`src/rtl/cpu_dbg_pkg.sv`:
```
// Shared debug-infrastructure types for the CPU trace capture logic.
package cpu_dbg_pkg;

  typedef enum logic [1:0] {
    IDLE  = 2'd0,
    ARMED = 2'd1,
    POST  = 2'd2,
    DONE  = 2'd3
  } trace_state_t;

endpackage

```
`src/rtl/cpu_trace_buffer_trace_ram.sv`:
```
// Simple dual-port trace storage: synchronous write, registered read.
// Only the read register is reset; the array keeps its contents.
module trace_ram #(
  parameter int DATA_W = 32,
  parameter int DEPTH  = 8,
  parameter int AW     = $clog2(DEPTH)
) (
  input  logic              i_clk,
  input  logic              i_rst_n,
  input  logic              i_we,
  input  logic [AW-1:0]     i_waddr,
  input  logic [DATA_W-1:0] i_wdata,
  input  logic              i_re,
  input  logic [AW-1:0]     i_raddr,
  output logic [DATA_W-1:0] o_rdata
);

  logic [DATA_W-1:0] r_mem [DEPTH];
  logic [DATA_W-1:0] r_rdata;

  always_ff @(posedge i_clk) begin
    if (i_we) r_mem[i_waddr] <= i_wdata;
  end

  always_ff @(posedge i_clk) begin
    if (!i_rst_n)  r_rdata <= '0;
    else if (i_re) r_rdata <= r_mem[i_raddr];
  end

  assign o_rdata = r_rdata;

endmodule

```
`src/rtl/cpu_trace_buffer.sv`:
```
// Triggerable circular capture of the CPU result bus with oldest-first
// readout over a request/valid handshake.
module cpu_trace_buffer
  import cpu_dbg_pkg::*;
#(
  parameter int DATA_W = 32,
  parameter int DEPTH  = 8,
  parameter int CNT_W  = $clog2(DEPTH) + 1
) (
  input  logic              clk,
  input  logic              rst,
  input  logic              arm,
  input  logic              sample_valid,
  input  logic [DATA_W-1:0] sample,
  input  logic [DATA_W-1:0] trig_value,
  input  logic [DATA_W-1:0] trig_mask,
  input  logic [CNT_W-1:0]  post_count,
  input  logic              rd_req,
  output logic              rd_valid,
  output logic [DATA_W-1:0] rd_data,
  output logic              rd_last,
  output logic [CNT_W-1:0]  count,
  output logic              overflow,
  output logic [1:0]        state
);

  localparam int AW = $clog2(DEPTH);
  localparam logic [CNT_W-1:0] LP_FULL     = CNT_W'(DEPTH);
  localparam logic [CNT_W-1:0] LP_MAX_POST = CNT_W'(DEPTH - 1);

  trace_state_t      r_state;
  trace_state_t      w_state_nxt;
  logic [AW-1:0]     r_wr_ptr;
  logic [CNT_W-1:0]  r_count;
  logic              r_overflow;
  logic [CNT_W-1:0]  r_remaining;
  logic [CNT_W-1:0]  r_rd_idx;
  logic              r_rd_valid;
  logic              r_rd_last;

  logic              w_capture;
  logic              w_we;
  logic              w_re;
  logic              w_trig;
  logic              w_rd_is_last;
  logic [CNT_W-1:0]  w_post_clamp;
  logic [AW-1:0]     w_rd_addr;

  assign w_post_clamp = (post_count > LP_MAX_POST) ? LP_MAX_POST : post_count;
  assign w_rd_is_last = (r_rd_idx == r_count - CNT_W'(1));
  // wr_ptr and count are frozen in DONE, so the oldest entry is a fixed base
  assign w_rd_addr    = r_wr_ptr - r_count[AW-1:0] + r_rd_idx[AW-1:0];

  always_ff @(posedge clk) begin
    if (!rst) r_state <= IDLE;
    else      r_state <= w_state_nxt;
  end

  always_comb begin
    w_state_nxt = r_state;
    if (arm) begin
      w_state_nxt = ARMED;
    end else begin
      case (r_state)
        IDLE:  w_state_nxt = IDLE;
        ARMED: if (w_trig) w_state_nxt = (w_post_clamp == '0) ? DONE : POST;
        POST:  if (sample_valid && r_remaining == CNT_W'(1)) w_state_nxt = DONE;
        DONE:  if (rd_req && w_rd_is_last) w_state_nxt = IDLE;
        default: w_state_nxt = IDLE;
      endcase
    end
  end

  always_comb begin
    w_capture = 1'b0;
    w_re      = 1'b0;
    if (!arm) begin
      w_capture = (r_state == ARMED) || (r_state == POST);
      w_re      = (r_state == DONE) && rd_req;
    end
    w_we   = w_capture && sample_valid;
    w_trig = w_we && (r_state == ARMED) &&
             ((sample & trig_mask) == (trig_value & trig_mask));
  end

  always_ff @(posedge clk) begin
    if (!rst) begin
      r_wr_ptr    <= '0;
      r_count     <= '0;
      r_overflow  <= 1'b0;
      r_remaining <= '0;
      r_rd_idx    <= '0;
      r_rd_valid  <= 1'b0;
      r_rd_last   <= 1'b0;
    end else begin
      r_rd_valid <= w_re;
      r_rd_last  <= w_re && w_rd_is_last;

      if (arm) begin
        r_wr_ptr   <= '0;
        r_count    <= '0;
        r_overflow <= 1'b0;
      end else if (w_we) begin
        r_wr_ptr <= r_wr_ptr + 1'b1;
        if (r_count == LP_FULL) r_overflow <= 1'b1;
        else                    r_count    <= r_count + 1'b1;
      end

      if (w_trig)
        r_remaining <= w_post_clamp;
      else if (w_we && r_state == POST)
        r_remaining <= r_remaining - 1'b1;

      if (r_state != DONE) r_rd_idx <= '0;
      else if (w_re)       r_rd_idx <= r_rd_idx + 1'b1;
    end
  end

  trace_ram #(
    .DATA_W (DATA_W),
    .DEPTH  (DEPTH),
    .AW     (AW)
  ) u_ram (
    .i_clk   (clk),
    .i_rst_n (rst),
    .i_we    (w_we),
    .i_waddr (r_wr_ptr),
    .i_wdata (sample),
    .i_re    (w_re),
    .i_raddr (w_rd_addr),
    .o_rdata (rd_data)
  );

  assign rd_valid = r_rd_valid;
  assign rd_last  = r_rd_last;
  assign count    = r_count;
  assign overflow = r_overflow;
  assign state    = r_state;

endmodule

```
`config.mk`:
```
export PLATFORM = asap7
export DESIGN_NAME = cpu_trace_buffer
export DESIGN_NICKNAME = d
export VERILOG_FILES = /design/src/rtl/cpu_dbg_pkg.sv /design/src/rtl/cpu_trace_buffer_trace_ram.sv /design/src/rtl/cpu_trace_buffer.sv
export SDC_FILE = /design/constraint.sdc
export NUM_CORES = 1
export LEC_CHECK = 0
export ABC_AREA = 1
export BUFFER_PORTS_ARGS = -buffer_cell BUFx4_ASAP7_75t_R
export CORE_MARGIN = 1.5
export CORE_UTILIZATION = 55
export CORNER = BC
export CTS_CLUSTER_DIAMETER = 20
export CTS_CLUSTER_SIZE = 16
export DETAILED_ROUTE_END_ITERATION = 16
export PLACE_DENSITY = 0.75
export SYNTH_ARGS = -nofsm -noshare
export SYNTH_HDL_FRONTEND = slang
export SYNTH_SLANG_ARGS = --single-unit
export TNS_END_PERCENT = 20
```
`constraint.sdc`:
```
# times in ps, capacitances in fF
create_clock -name clk -period 540 [get_ports clk]
set_input_delay 162 -clock clk [delete_from_list [all_inputs] [get_ports clk]]
set_output_delay 162 -clock clk [all_outputs]
set_load 2 [all_outputs]
```
Yosys cells after proc, flatten, opt, wreduce, memory -nomap -nowiden
Memories as Yosys holds them, arrays and structs flattened. A register that Yosys moved wholly into a read port is not among the register bits.
Cells that the tools add are included.
- register bits: 20
- bits in writable memories: 256
- output and inout port bits: 41
- memories kept: 1
- add/sub/neg operators: 7
- magnitude comparators: 1
- equality and inequality tests: 14
- multiplexer cells: 13
- bitwise gates (word level): 4
- reduce and logical (&&, ||, !) cells: 19
- memories (memory ; depth ; width ; read ports ; clocked after memory_dff ; write ports ; RTL line ; RTL):
    u_ram.r_mem ; 8 ; 32 ; 1 ; 1 ; 1 ; cpu_trace_buffer_trace_ram.sv:18 ; logic [DATA_W-1:0] r_mem [DEPTH];
- operator list (cell ; number):
    32-bit bitwise AND ; 2
    32-bit equality test ; 1
    4-bit two-way mux ; 3
    3-bit != test (second input constant) ; 3
    4-bit by 1-bit adder with 4-bit output (second input constant) ; 2
    1-bit logical AND ; 8
    2-bit != test (second input constant) ; 4
    2-bit one-hot mux with 4 select lines ; 1
    4-bit by 1-bit subtractor with 4-bit output (second input constant) ; 2
    1-bit two-way mux ; 6
    2-bit two-way mux ; 3
    3-bit AND reduction ; 2
    2-bit equality test (second input constant) ; 2
    4-bit by 1-bit equality test with 1-bit output (second input constant) ; 1
    4-bit equality test ; 1
    4-bit equality test (second input constant) ; 1
    4-bit by 3-bit greater-than comparator with 1-bit output (second input constant) ; 1
    4-bit logical NOT ; 1
    2-bit AND reduction ; 2
    2-bit OR reduction ; 2
    3-bit by 1-bit adder with 3-bit output (second input constant) ; 1
    3-bit adder ; 1
    3-bit subtractor ; 1
    2-bit by 1-bit equality test with 1-bit output (second input constant) ; 1
    other kinds (5) ; 6

Depth between registers and ports, before layout
Gate-level depths: netlist of run 1.
- depth after elaboration: 9
- gate-level depth with buffers: 13
- mapped depth without buffers: 12

Cells and area by module
From an unflattened synthesis of run 1, not the netlist that was laid out.
- cell total of the unflattened synthesis: 1819
- area total of the unflattened synthesis: 232.711 um^2
- by module, submodules not included (module ; instances ; cells an instance ; area an instance (um^2)):
    trace_ram ; 1 ; 1507 ; 199.017
    cpu_trace_buffer ; 1 ; 312 ; 33.694

Worst setup path after synthesis of run 1
No wires, ideal clock.
- path kind: in2reg
- start point: input port sample[30]
- end point: register r_state[1], in the netlist state[1]
- library setup time: 11.3 ps
- arrival time: 324.6 ps
- data required time: 528.7 ps
- path slack: 204.1 ps
- cell stages on the path: 11
- path buffers: 1
- path through: BUFx3 > AND2x2 > NOR2x1 > NOR2x1 > NAND2x1 > NOR2x1 > NAND3x1 > NOR2x1 > INVx1 > AND3x1 > NOR2x1
- longest elaborated chain between the ends: 5
- ends and longest elaborated chain (what ; RTL line ; RTL):
    from (decl) ; cpu_trace_buffer.sv:14 ; input logic [DATA_W-1:0] sample,
    32-bit bitwise AND ; cpu_trace_buffer.sv:83 ; ((sample & trig_mask) == (trig_value & trig_mask));
    32-bit equality test ; cpu_trace_buffer.sv:83 ;
    1-bit logical AND ; cpu_trace_buffer.sv:82 ; w_trig = w_we && (r_state == ARMED) &&
    2-bit != test (no line) ; n/a ;
    3-bit AND reduction (no line) ; n/a ;
    to (signal assigned) ; cpu_trace_buffer.sv:56 ; else r_state <= w_state_nxt;
    to (decl) ; cpu_trace_buffer.sv:31 ; trace_state_t r_state;
Every way passes these cells.
A chain may end at the register's enable or synchronous reset.

Final worst setup path of run 1
- start point: register r_wr_ptr[1]
- end point: register u_ram.r_rdata[14], in the netlist u_ram.o_rdata[14] (read register of u_ram.r_mem)
- longest elaborated chain between the ends: 2
- ends and longest elaborated chain (what ; RTL line ; RTL):
    from (decl) ; cpu_trace_buffer.sv:33 ; logic [AW-1:0] r_wr_ptr;
    from (signal assigned) ; cpu_trace_buffer.sv:104 ; r_wr_ptr <= r_wr_ptr + 1'b1;
    3-bit subtractor ; cpu_trace_buffer.sv:52 ; assign w_rd_addr = r_wr_ptr - r_count[AW-1:0] + r_rd_idx[AW-1:0];
    3-bit adder ; cpu_trace_buffer.sv:52 ;
    to (decl) ; cpu_trace_buffer_trace_ram.sv:19 ; logic [DATA_W-1:0] r_rdata;
Every way passes these cells.

==> results.json, run 1 <==
{
  "fill_cells": 2032,
  "diodes": 0,
  "cp_slowest_cell": "INVx2",
  "tritoncts": "built",
  "seq_area_frac_synth": 0.4186,
  "avgRoutedWirePerCell_microns": 2.418,
  "tightest_slew_ps": 204.5,
  "nets": 1839,
  "cellPowerDensity_nw_per_um2": 7040,
  "finish.utilization": 0.5965,
  "maxSlewHeadroom": 0.3609,
  "min_period_ps": 402.1,
  "cp_top_family": "buffers and inverters",
  "outcome": "finished clean",
  "drt_wl_total_mm": 4.537,
  "crit_buf_inv": 2,
  "synth-seq-cells": 308,
  "dieArea_sq_um": 517.5,
  "setup_viol": 0,
  "synth_xor_area_frac": 0.01053,
  "grt_overflow_total": 0,
  "cts_setup_buffers": 0,
  "grt_pass1_vias": 13010,
  "syn_nets": 1789,
  "cpPeakStageDelay_ps": 68,
  "synth-simple-area-share": 0.1857,
  "hold_class": "reg -> reg",
  "syn_avg_cell_area_sq_um": 0.1275,
  "drt_pass1_iterations": 4,
  "multi_input_area_sq_um": 110.2,
  "synth_fa_ha_area_frac": 0.001903,
  "irDropWorstVdd_uv": 2544,
  "ys_types": 31,
  "hpwlAfterDp_mm": 3.041,
  "initial_core_util": 0.5599,
  "holdWs_ps": 44.40,
  "track_usage": 0.1047,
  "syn_area_sq_um": 214.5,
  "final_cell_area_sq_um": 228.6,
  "area_delta_synth_final_pct": 6.545,
  "grt_max_degree": 65,
  "finClkSkew_ps": 5.210,
  "placementRows": 72,
  "worstSetupStartpointType": "flop",
  "crit_path_end_kind": "flop",
  "cts_hold_buf": 0,
  "post-route-period-util": 0.7446,
  "first_iter_violations": 234,
  "timing.fmax_mhz": 2487,
  "ctsResizeCount": 0,
  "num_io_pins": 146,
  "cts_htree_levels": 1,
  "rsz0062_at_grt": "no",
  "core_area_sq_um": 383.2,
  "gp_congestion": 0.5528,
  "synth_compound_area_frac": 0.3151,
  "die_h_microns": 22.75,
  "synth.area.top_cells": "DFFHQNx1 (42%), OA21x2 (16%), AO21x1 (14%)",
  "final_max_slew_viol_count": 0,
  "grt_first_pass_wirelength_mm": 6.973,
  "yosys_warnings": 1,
  "cts.clk_slew.worst_paths_ps": 15,
  "crit_arrival_ps": 466,
  "via_per_inst": 7.701,
  "ff_latch_area_sq_um": 89.81,
  "drc_errors": 0,
  "vias": 14450,
  "maxCapViolations": 0,
  "crit_fanout": 33,
  "clk_path_buf_depth": 3,
  "antenna_left": 0,
  "drive_gt1_frac": 0.3308,
  "cp.required_ps": 604,
  "critical_path.cell_chain": "INVx1, FAx1, FAx1, XNOR2x2, XNOR2x2, INVx2, AO21x1, NAND2x1, OA21x2",
  "hold_viol": 0,
  "synth_comb_area_leader": "compound AO/OA/AOI/OAI gates",
  "r2r_slack_ps": 138,
  "synth_top_area_share": 0.4186,
  "yosysTopAreaCell": "DFFHQNx1",
  "cts_inserted_buffers": 23,
  "dpl_cell_area_sq_um": 224.3,
  "syn_inst": 1682,
  "fin_tns_setup_ps": 0,
  "power.leakage_nw": 161.0,
  "setup.worst_path.class": "reg -> reg",
  "cts_root_buf": "BUFx4",
  "die_w_microns": 22.75,
  "insertion_delay_ps": 74,
  "io_buffers": 145,
  "cts_sinks": 308
}
-- path summary, 6_finish.rpt --
path / start / cells after the start / endpoint
worst max-delay path: r_wr_ptr[1] / 9 / u_ram.o_rdata[14]
worst min-delay path: u_ram.r_mem[3][30] / 2 / u_ram.r_mem[3][30]
worst max register to register: r_wr_ptr[1] / 9 / u_ram.o_rdata[14]
worst min register to register: u_ram.r_mem[3][30] / 2 / u_ram.r_mem[3][30]
-- metal layers --
metal / vias to the layer above / routed length [microns] / global-route usage
M7: - / 0 / 0
M5: 0 / 170 / 0.02572
M1: 5661 / - / -
M2: 7881 / 1839 / 0.2588
M6: 0 / 0 / 0
M4: 119 / 467 / 0.02523
M3: 787 / 2060 / 0.2016
-- per-stage QoR --
step / worst slack, ps / std cells / power (W)
3_3_place_gp: 135.9 / 1851 / 0.001179
6_report: 137.9 / 1876 / 0.001609
4_1_cts: 142.7 / 1876 / 0.001612
5_1_grt: 123.9 / 1876 / 0.001647
3_5_place_dp: 124.6 / 1851 / 0.001181
2_1_floorplan: 204.1 / 1682 / 0.001136
-- cell families after synthesis --
kind of cell             count (synthesis)
AO/OA/AOI/OAI                          703
XOR/XNOR                                14
adder cells (fa/ha/maj)                  2
buffers and inverters                  211
flip-flops                             308
AND/OR/NAND/NOR                        444
-- final cells by class --
type,count,area share
Clock buffer,23,0.01665
Timing Repair Buffer,166,0.07457
Clock inverter,2,0.001850
Inverter,70,0.01359
Sequential cell,308,0.3929
Multi-Input combinational cell,1163,0.4820
Tap cell,144,0.01837
-- layout by cell type, fill, tap and decap left out, drive strengths merged --
| master | Yosys | layout |
|---|---|---|
| AND4 | 2 | 2 |
| AO21 | 333 | 333 |
| AOI211 | 1 | 1 |
| NAND3 | 4 | 4 |
| OR2 | 1 | 1 |
| XOR2 | 12 | 12 |
| XNOR2 | 2 | 2 |
| OR5 | 2 | 2 |
| NOR2 | 67 | 67 |
| AND3 | 9 | 9 |
| OAI21 | 30 | 30 |
| AND5 | 1 | 1 |
| OAI22 | 1 | 1 |
| AND2 | 25 | 25 |
| CKINVDC | 0 | 1 |
| DFFHQN | 308 | 308 |
| BUF | 141 | 189 |
| AOI21 | 9 | 9 |
| OA211 | 1 | 1 |
| INV | 70 | 71 |
| FA | 2 | 2 |
| NOR3 | 1 | 1 |
| NAND2 | 332 | 332 |
| OA21 | 328 | 328 |
-- flip-flops by register name, summed over array words and instances (netlist names) --
signal	flops
u_ram.r_mem	256
r_wr_ptr	3
u_ram.o_rdata	32
state	2
rd_last	1
count	4
r_remaining	4
rd_valid	1
overflow	1
r_rd_idx	4
-- cells in the mapped netlist --
cell type and instances:
OR2x2 1, AOI21x1 9, AO21x1 332, BUFx2 82, AND3x1 9, OA211x2 1, AND4x1 2, INVx1 67
DFFHQNx1 308, INVx2 3, NOR2x2 2, AO21x2 1, BUFx4f 4, XOR2x2 11, AOI211x1 1, NOR2x1 65
AND5x1 1, XNOR2x2 2, NOR3x1 1, OA21x2 328, OR5x1 2, NAND2x2 7, AND2x2 25, BUFx6f 4
FAx1 2, OAI21x1 30, OAI22x1 1, NAND3x1 4, XOR2x1 1, BUFx3 51, NAND2x1 325
-- report_power, final --
group	internal, W	total [W]	switching [W]
registers	0.000900	0.000919	0.0000192
clock network	0.000186	0.000459	0.000273
logic	0.000129	0.000231	0.000102
-- worst register-to-register path: cells and delay by family, from the launching register on --
kind            cells  stage delay, ps
compound gates      2              58
simple gates        1              14
buf+inv             2              99
flops               1              47
xor+xnor            2              91
fa+ha+maj           2              85
Power figures use the tool's default switching activity.
==> run 2: changes to the inputs <==
--- a/config.mk
+++ b/config.mk
@@ -8,12 +8,12 @@
 export ABC_AREA = 1
 export BUFFER_PORTS_ARGS = -buffer_cell BUFx4_ASAP7_75t_R
 export CORE_MARGIN = 1.5
-export CORE_UTILIZATION = 55
+export CORE_UTILIZATION = 54
 export CORNER = BC
 export CTS_CLUSTER_DIAMETER = 20
 export CTS_CLUSTER_SIZE = 16
 export DETAILED_ROUTE_END_ITERATION = 16
-export PLACE_DENSITY = 0.75
+export PLACE_DENSITY = 0.77
 export SYNTH_ARGS = -nofsm -noshare
 export SYNTH_HDL_FRONTEND = slang
 export SYNTH_SLANG_ARGS = --single-unit
==> constraint.sdc (replaced) <==
# times in ps, capacitances in fF
create_clock -name clk -period 330 [get_ports clk]
set_input_delay 99 -clock clk [delete_from_list [all_inputs] [get_ports clk]]
set_output_delay 99 -clock clk [all_outputs]
set_load 2 [all_outputs]
==> results.json, run 2 (same netlist as run 1, synthesis figures left out) <==
{
  "placementRows": 73,
  "cts_sinks": 308,
  "grt_max_degree": 59,
  "num_io_pins": 146,
  "clkPwrFrac": 0.284,
  "final_cell_mix": "AO21x1 (332), OA21x2 (328), NAND2x1 (324)",
  "irDropWorstVdd_uv": 3358,
  "rsz0062_at_grt": "no",
  "hold_class": "in -> reg",
  "io_buffers": 145,
  "crit_path_end_kind": "flop",
  "finClkSkew_ps": 5.877,
  "min_to": "state[0]",
  "cp.required_ps": 393,
  "core_area_sq_um": 391.7,
  "cp_top_family": "adder cells",
  "die_w_microns": 22.93,
  "min_period_ps": 305.3,
  "tightest_slew_ps": 119.1,
  "nets": 1867,
  "dieArea_sq_um": 525.8,
  "critical_path.cell_chain": "INVx1, FAx1, FAx1, BUFx3, INVx1, BUFx6f, AO21x1, AO21x1, AO21x1, NAND2x1, OA21x2",
  "cts_inserted_buffers": 23,
  "final_max_slew_viol_count": 0,
  "insertion_delay_ps": 74,
  "worstRegToRegCells": 11,
  "crit_buf_inv": 4,
  "hp-start": "arm",
  "via_per_inst": 7.697,
  "vias": 14660,
  "diodes": 0,
  "crit_fanout": 39,
  "layout_commonest_cell": "AO21x1",
  "r2r_start": "r_rd_idx[1]",
  "drc_errors": 0,
  "cp_slowest_cell": "FAx1",
  "drt_wl_total_mm": 4.654,
  "regMostFlops": "u_ram.r_mem",
  "hold_viol": 0,
  "combPwrFrac": 0.143,
  "cpPeakStageDelay_ps": 49,
  "track_usage": 0.1045,
  "largest_reg_flops": 256,
  "outcome": "finished clean",
  "setup_viol": 0,
  "crit_top_cell": "AO21x1",
  "area_delta_synth_final_pct": 8.087,
  "cts_root_buf": "BUFx4",
  "dp_cells": 1880,
  "drt_pass1_iterations": 4,
  "clk_path_buf_depth": 3,
  "cts_htree_levels": 1,
  "intPower_w": 0.001985,
  "fin_tns_setup_ps": 0,
  "timing.fmax_mhz": 3275,
  "post-route-period-util": 0.9252,
  "setup.worst_path.class": "reg -> reg",
  "cts.clk_slew.worst_paths_ps": 16,
  "maxCapViolations": 0,
  "pwr-share-seq": 0.573,
  "r2r_slack_ps": 25,
  "die_h_microns": 22.93,
  "initial_core_util": 0.5477,
  "worstSetupPathDepth": 11,
  "tritoncts": "built",
  "drive_gt1_frac": 0.3411,
  "grt_pass1_vias": 13130,
  "first_iter_violations": 236,
  "hpwlAfterDp_mm": 3.209,
  "sw_frac_of_total": 0.2438,
  "crit_arrival_ps": 368,
  "worstSetupStartpointType": "flop",
  "maxSlewHeadroom": 0.6280,
  "power.switching_w": 0.0006399,
  "gp_congestion": 0.5566,
  "cellPowerDensity_nw_per_um2": 11320,
  "grt_first_pass_wirelength_mm": 7.203,
  "timing.rr.end": "u_ram.o_rdata[23]",
  "antenna_left": 0,
  "grt_overflow_total": 0,
  "whs_path_depth": 3,
  "avgRoutedWirePerCell_microns": 2.443,
  "final_cells": 1905,
  "ctsResizeCount": 0,
  "power.leakage_nw": 167.0
}
==> run 2: cell count changes in the layout (fill, tap and decap cells not counted), sizes merged <==
cell  previous run  this run
BUF            189       217
INV             71        70
==> run 2: routing by layer <==
layer | vias to the layer above | share of wire | track usage | wire [microns]
M2 | 7945 | 0.42 | 0.2687 | 1933
M1 | 5716 | - | - | -
M5 | 0 | 0.029 | 0.02175 | 133
M6 | 0 | 0 | 0 | 0
M3 | 896 | 0.44 | 0.1928 | 2030
M4 | 106 | 0.12 | 0.02881 | 556
M7 | - | 0 | 0 | 0
==> run 2: tightest hold or removal path, stage by stage <==
cell,delay [ps]
BUFx4,17
AOI21x1,7
AOI21x1,7
==> run 2: repair_timing <==
item,in CTS,in global routing
setup endpoints to repair,0,32
setup buffers,0,1
hold buffers,0,0
==> run 2: area by class of cell <==
cell class | instances | area, sq um
clock buffer | 23 | 3.805
inverter | 70 | 3.106
multi-input combinational | 1163 | 110.2
timing repair buffer | 194 | 20.37
tap | 146 | 4.257
fill | 2043 | 159.8
clock inverter | 1 | 0.3499
sequential | 308 | 89.81
==> run 2: stage by stage <==
| step | total power (W) | utilization | worst slack, ps | instance area, sq um | hold WS, ps |
|---|---|---|---|---|---|
| 2_1_floorplan | 0.001858 | - | 25.79 | 214.5 | 43.27 |
| 3_3_place_gp | 0.001927 | 0.5812 | 6.326 | 227.6 | 44.12 |
| 3_5_place_dp | 0.001930 | 0.5812 | 2.920 | 227.6 | 43.98 |
| 4_1_cts | 0.002630 | 0.5918 | 1.484 | 231.8 | 41.33 |
| 5_1_grt | 0.002684 | 0.5920 | 15.40 | 231.9 | 39.87 |
| 6_report | 0.002625 | 0.5920 | 24.67 | 231.9 | 44.29 |
==> run 2: worst max path at each step <==
| stage | from | end | slack [ps] |
|---|---|---|---|
| floorplan | r_wr_ptr[1] | u_ram.o_rdata[0] | 26 |
| global placement | r_rd_idx[1] | u_ram.o_rdata[14] | 6 |
| detailed placement | r_rd_idx[1] | u_ram.o_rdata[14] | 3 |
| CTS | r_rd_idx[1] | u_ram.o_rdata[14] | 1 |
| global route | r_rd_idx[1] | u_ram.o_rdata[14] | 15 |
| finish | r_rd_idx[1] | u_ram.o_rdata[23] | 25 |
==> run 2: power by group through the flow <==
stage          Clock (W)  Combinational, W  Sequential [W]
4_1_cts         0.000750          0.000375         0.00151
3_3_place_gp           0          0.000372         0.00156
3_5_place_dp           0          0.000374         0.00156
5_1_grt         0.000788          0.000391         0.00151
2_1_floorplan          0          0.000306         0.00155
6_report        0.000746          0.000375         0.00150
==> run 3: changes to the inputs <==
--- a/config.mk
+++ b/config.mk
@@ -7,12 +7,14 @@
 export LEC_CHECK = 0
 export ABC_AREA = 1
 export BUFFER_PORTS_ARGS = -buffer_cell BUFx4_ASAP7_75t_R
+export CORE_ASPECT_RATIO = 0.75
 export CORE_MARGIN = 1.5
 export CORE_UTILIZATION = 54
 export CORNER = BC
 export CTS_CLUSTER_DIAMETER = 20
 export CTS_CLUSTER_SIZE = 16
 export DETAILED_ROUTE_END_ITERATION = 16
+export MAX_ROUTING_LAYER = M5
 export PLACE_DENSITY = 0.77
 export SYNTH_ARGS = -nofsm -noshare
 export SYNTH_HDL_FRONTEND = slang
==> results.json, run 3 (same netlist as run 1, synthesis figures left out) <==
{
  "num_io_pins": 146,
  "avgRoutedWirePerCell_microns": 2.458,
  "setup_viol": 0,
  "dp_cells": 1863,
  "worstSetupStartpointType": "flop",
  "rsz0062_at_grt": "no",
  "clk_path_buf_depth": 3,
  "grt_busiest_layer": "M2",
  "die_w_microns": 26.02,
  "crit_buf_inv": 5,
  "worstRegToRegCells": 12,
  "area_delta_synth_final_pct": 9.488,
  "post-route-period-util": 0.9470,
  "cts_setup_buffers": 0,
  "fin_tns_setup_ps": 0,
  "grt_pass1_vias": 13220,
  "crit_fanout": 14,
  "core_area_sq_um": 390.4,
  "hold_class": "reg -> reg",
  "initial_core_util": 0.5495,
  "grt_first_pass_wirelength_mm": 7.133,
  "crit_arrival_ps": 373,
  "crit_path_end_kind": "flop",
  "gp_congestion": 0.6023,
  "r2r_start": "r_rd_idx[1]",
  "timing.rr.end": "u_ram.o_rdata[22]",
  "cts_hold_buf": 0,
  "tightest_slew_ps": 135.6,
  "cpPeakStageDelay_ps": 42,
  "min_period_ps": 312.5,
  "cts_sinks": 308,
  "via_per_inst": 7.825,
  "cp_top_family": "buffers and inverters",
  "cts.clk_slew.worst_paths_ps": 11,
  "die_h_microns": 20.26,
  "hold_viol": 0,
  "placementRows": 63,
  "cp.required_ps": 391,
  "tritoncts": "built",
  "ctsResizeCount": 0,
  "cts_root_buf": "BUFx8",
  "maxCapViolations": 0,
  "final_max_slew_viol_count": 0,
  "grt_overflow_total": 0,
  "cellPowerDensity_nw_per_um2": 12840,
  "cts_htree_levels": 1,
  "antenna_left": 0,
  "crit_top_cell": "AO21x1",
  "drt_wl_total_mm": 4.640,
  "regMostFlops": "u_ram.r_mem",
  "min_to": "u_ram.r_mem[7][5]",
  "holdWs_ps": 44.63,
  "grt_use_m2": 0.2778,
  "io_buffers": 145,
  "grt_max_degree": 61,
  "r2r_slack_ps": 18,
  "finClkSkew_ps": 6.378,
  "drive_gt1_frac": 0.3428,
  "critical_path.cell_chain": "INVx1, FAx1, BUFx3, FAx1, BUFx3, INVx2, BUFx6f, AO21x1, AO21x1, AO21x1, NAND2x1, OA21x2",
  "first_iter_violations": 267,
  "worstSetupPathDepth": 12,
  "hp-start": "u_ram.r_mem[7][5]",
  "cp_slowest_cell": "DFFHQNx1",
  "irDropWorstVdd_uv": 5127,
  "final_cell_mix": "AO21x1 (332), OA21x2 (328), NAND2x1 (324)",
  "vias": 14770,
  "track_usage": 0.1354,
  "finish.utilization": 0.6017,
  "use_m4": 0.02066,
  "gr-usage-m3": 0.1907,
  "hpwlAfterDp_mm": 3.128,
  "timing.fmax_mhz": 3200,
  "largest_reg_flops": 256,
  "dieArea_sq_um": 527.1,
  "setup.worst_path.class": "reg -> reg",
  "power.leakage_nw": 171.5,
  "maxSlewHeadroom": 0.5762,
  "drc_errors": 0,
  "layout_commonest_cell": "AO21x1",
  "whs_path_depth": 2,
  "drt_pass1_iterations": 4,
  "diodes": 0,
  "insertion_delay_ps": 70,
  "cts_inserted_buffers": 23,
  "final_cells": 1888,
  "nets": 1869,
  "outcome": "finished clean"
}
-- run 3: stage by stage --
stage | power [W] | setup WS (ps) | cell area, sq um
2_1_floorplan | 0.001858 | 25.79 | 214.5
3_3_place_gp | 0.001933 | 18.28 | 227.4
3_5_place_dp | 0.001936 | 17.18 | 227.4
4_1_cts | 0.003018 | 18.25 | 234.9
5_1_grt | 0.003077 | 6.932 | 234.9
6_report | 0.003015 | 17.51 | 234.9
-- run 3: final cells by class --
| class | instances | area (sq um) |
|---|---|---|
| well taps | 126 | 3.674 |
| flip-flops and latches | 308 | 89.81 |
| inverters | 70 | 3.120 |
| repair buffers | 196 | 20.66 |
| multi-input cells | 1163 | 110.2 |
| fillers | 2057 | 155.5 |
| clock inverters | 2 | 0.4957 |
| clock buffers | 23 | 6.940 |
-- run 3: worst register-to-register path, delay by kind of cell, from the launching register on --
| kind | cells | stage delay (ps) |
|---|---|---|
| compound gates | 4 | 76 |
| fa+ha+maj | 2 | 72 |
| buf+inv | 5 | 98 |
| flops | 1 | 42 |
| simple gates | 1 | 15 |
-- run 3: worst max-delay path by stage --
| stage | from | to |
|---|---|---|
| floorplan | r_wr_ptr[1] | u_ram.o_rdata[0] |
| global placement | sample[6] | state[1] |
| detailed placement | r_rd_idx[1] | u_ram.o_rdata[17] |
| CTS | r_rd_idx[1] | u_ram.o_rdata[17] |
| global route | r_rd_idx[1] | u_ram.o_rdata[17] |
| finish | r_rd_idx[1] | u_ram.o_rdata[22] |
-- run 3: layer usage --
metal | up-vias | routed length (microns)
M6 | 0 | 0
M1 | 5720 | -
M3 | 843 | 2017
M7 | - | 0
M4 | 119 | 474
M5 | 0 | 132
M2 | 8092 | 2016
-- run 3: where the power goes --
group          switching [W]  leakage [nW]  total, W  internal, W
clock               0.000517          7.28   0.00112     0.000605
sequential         0.0000315          40.9   0.00151      0.00148
combinational       0.000172           123  0.000382     0.000211
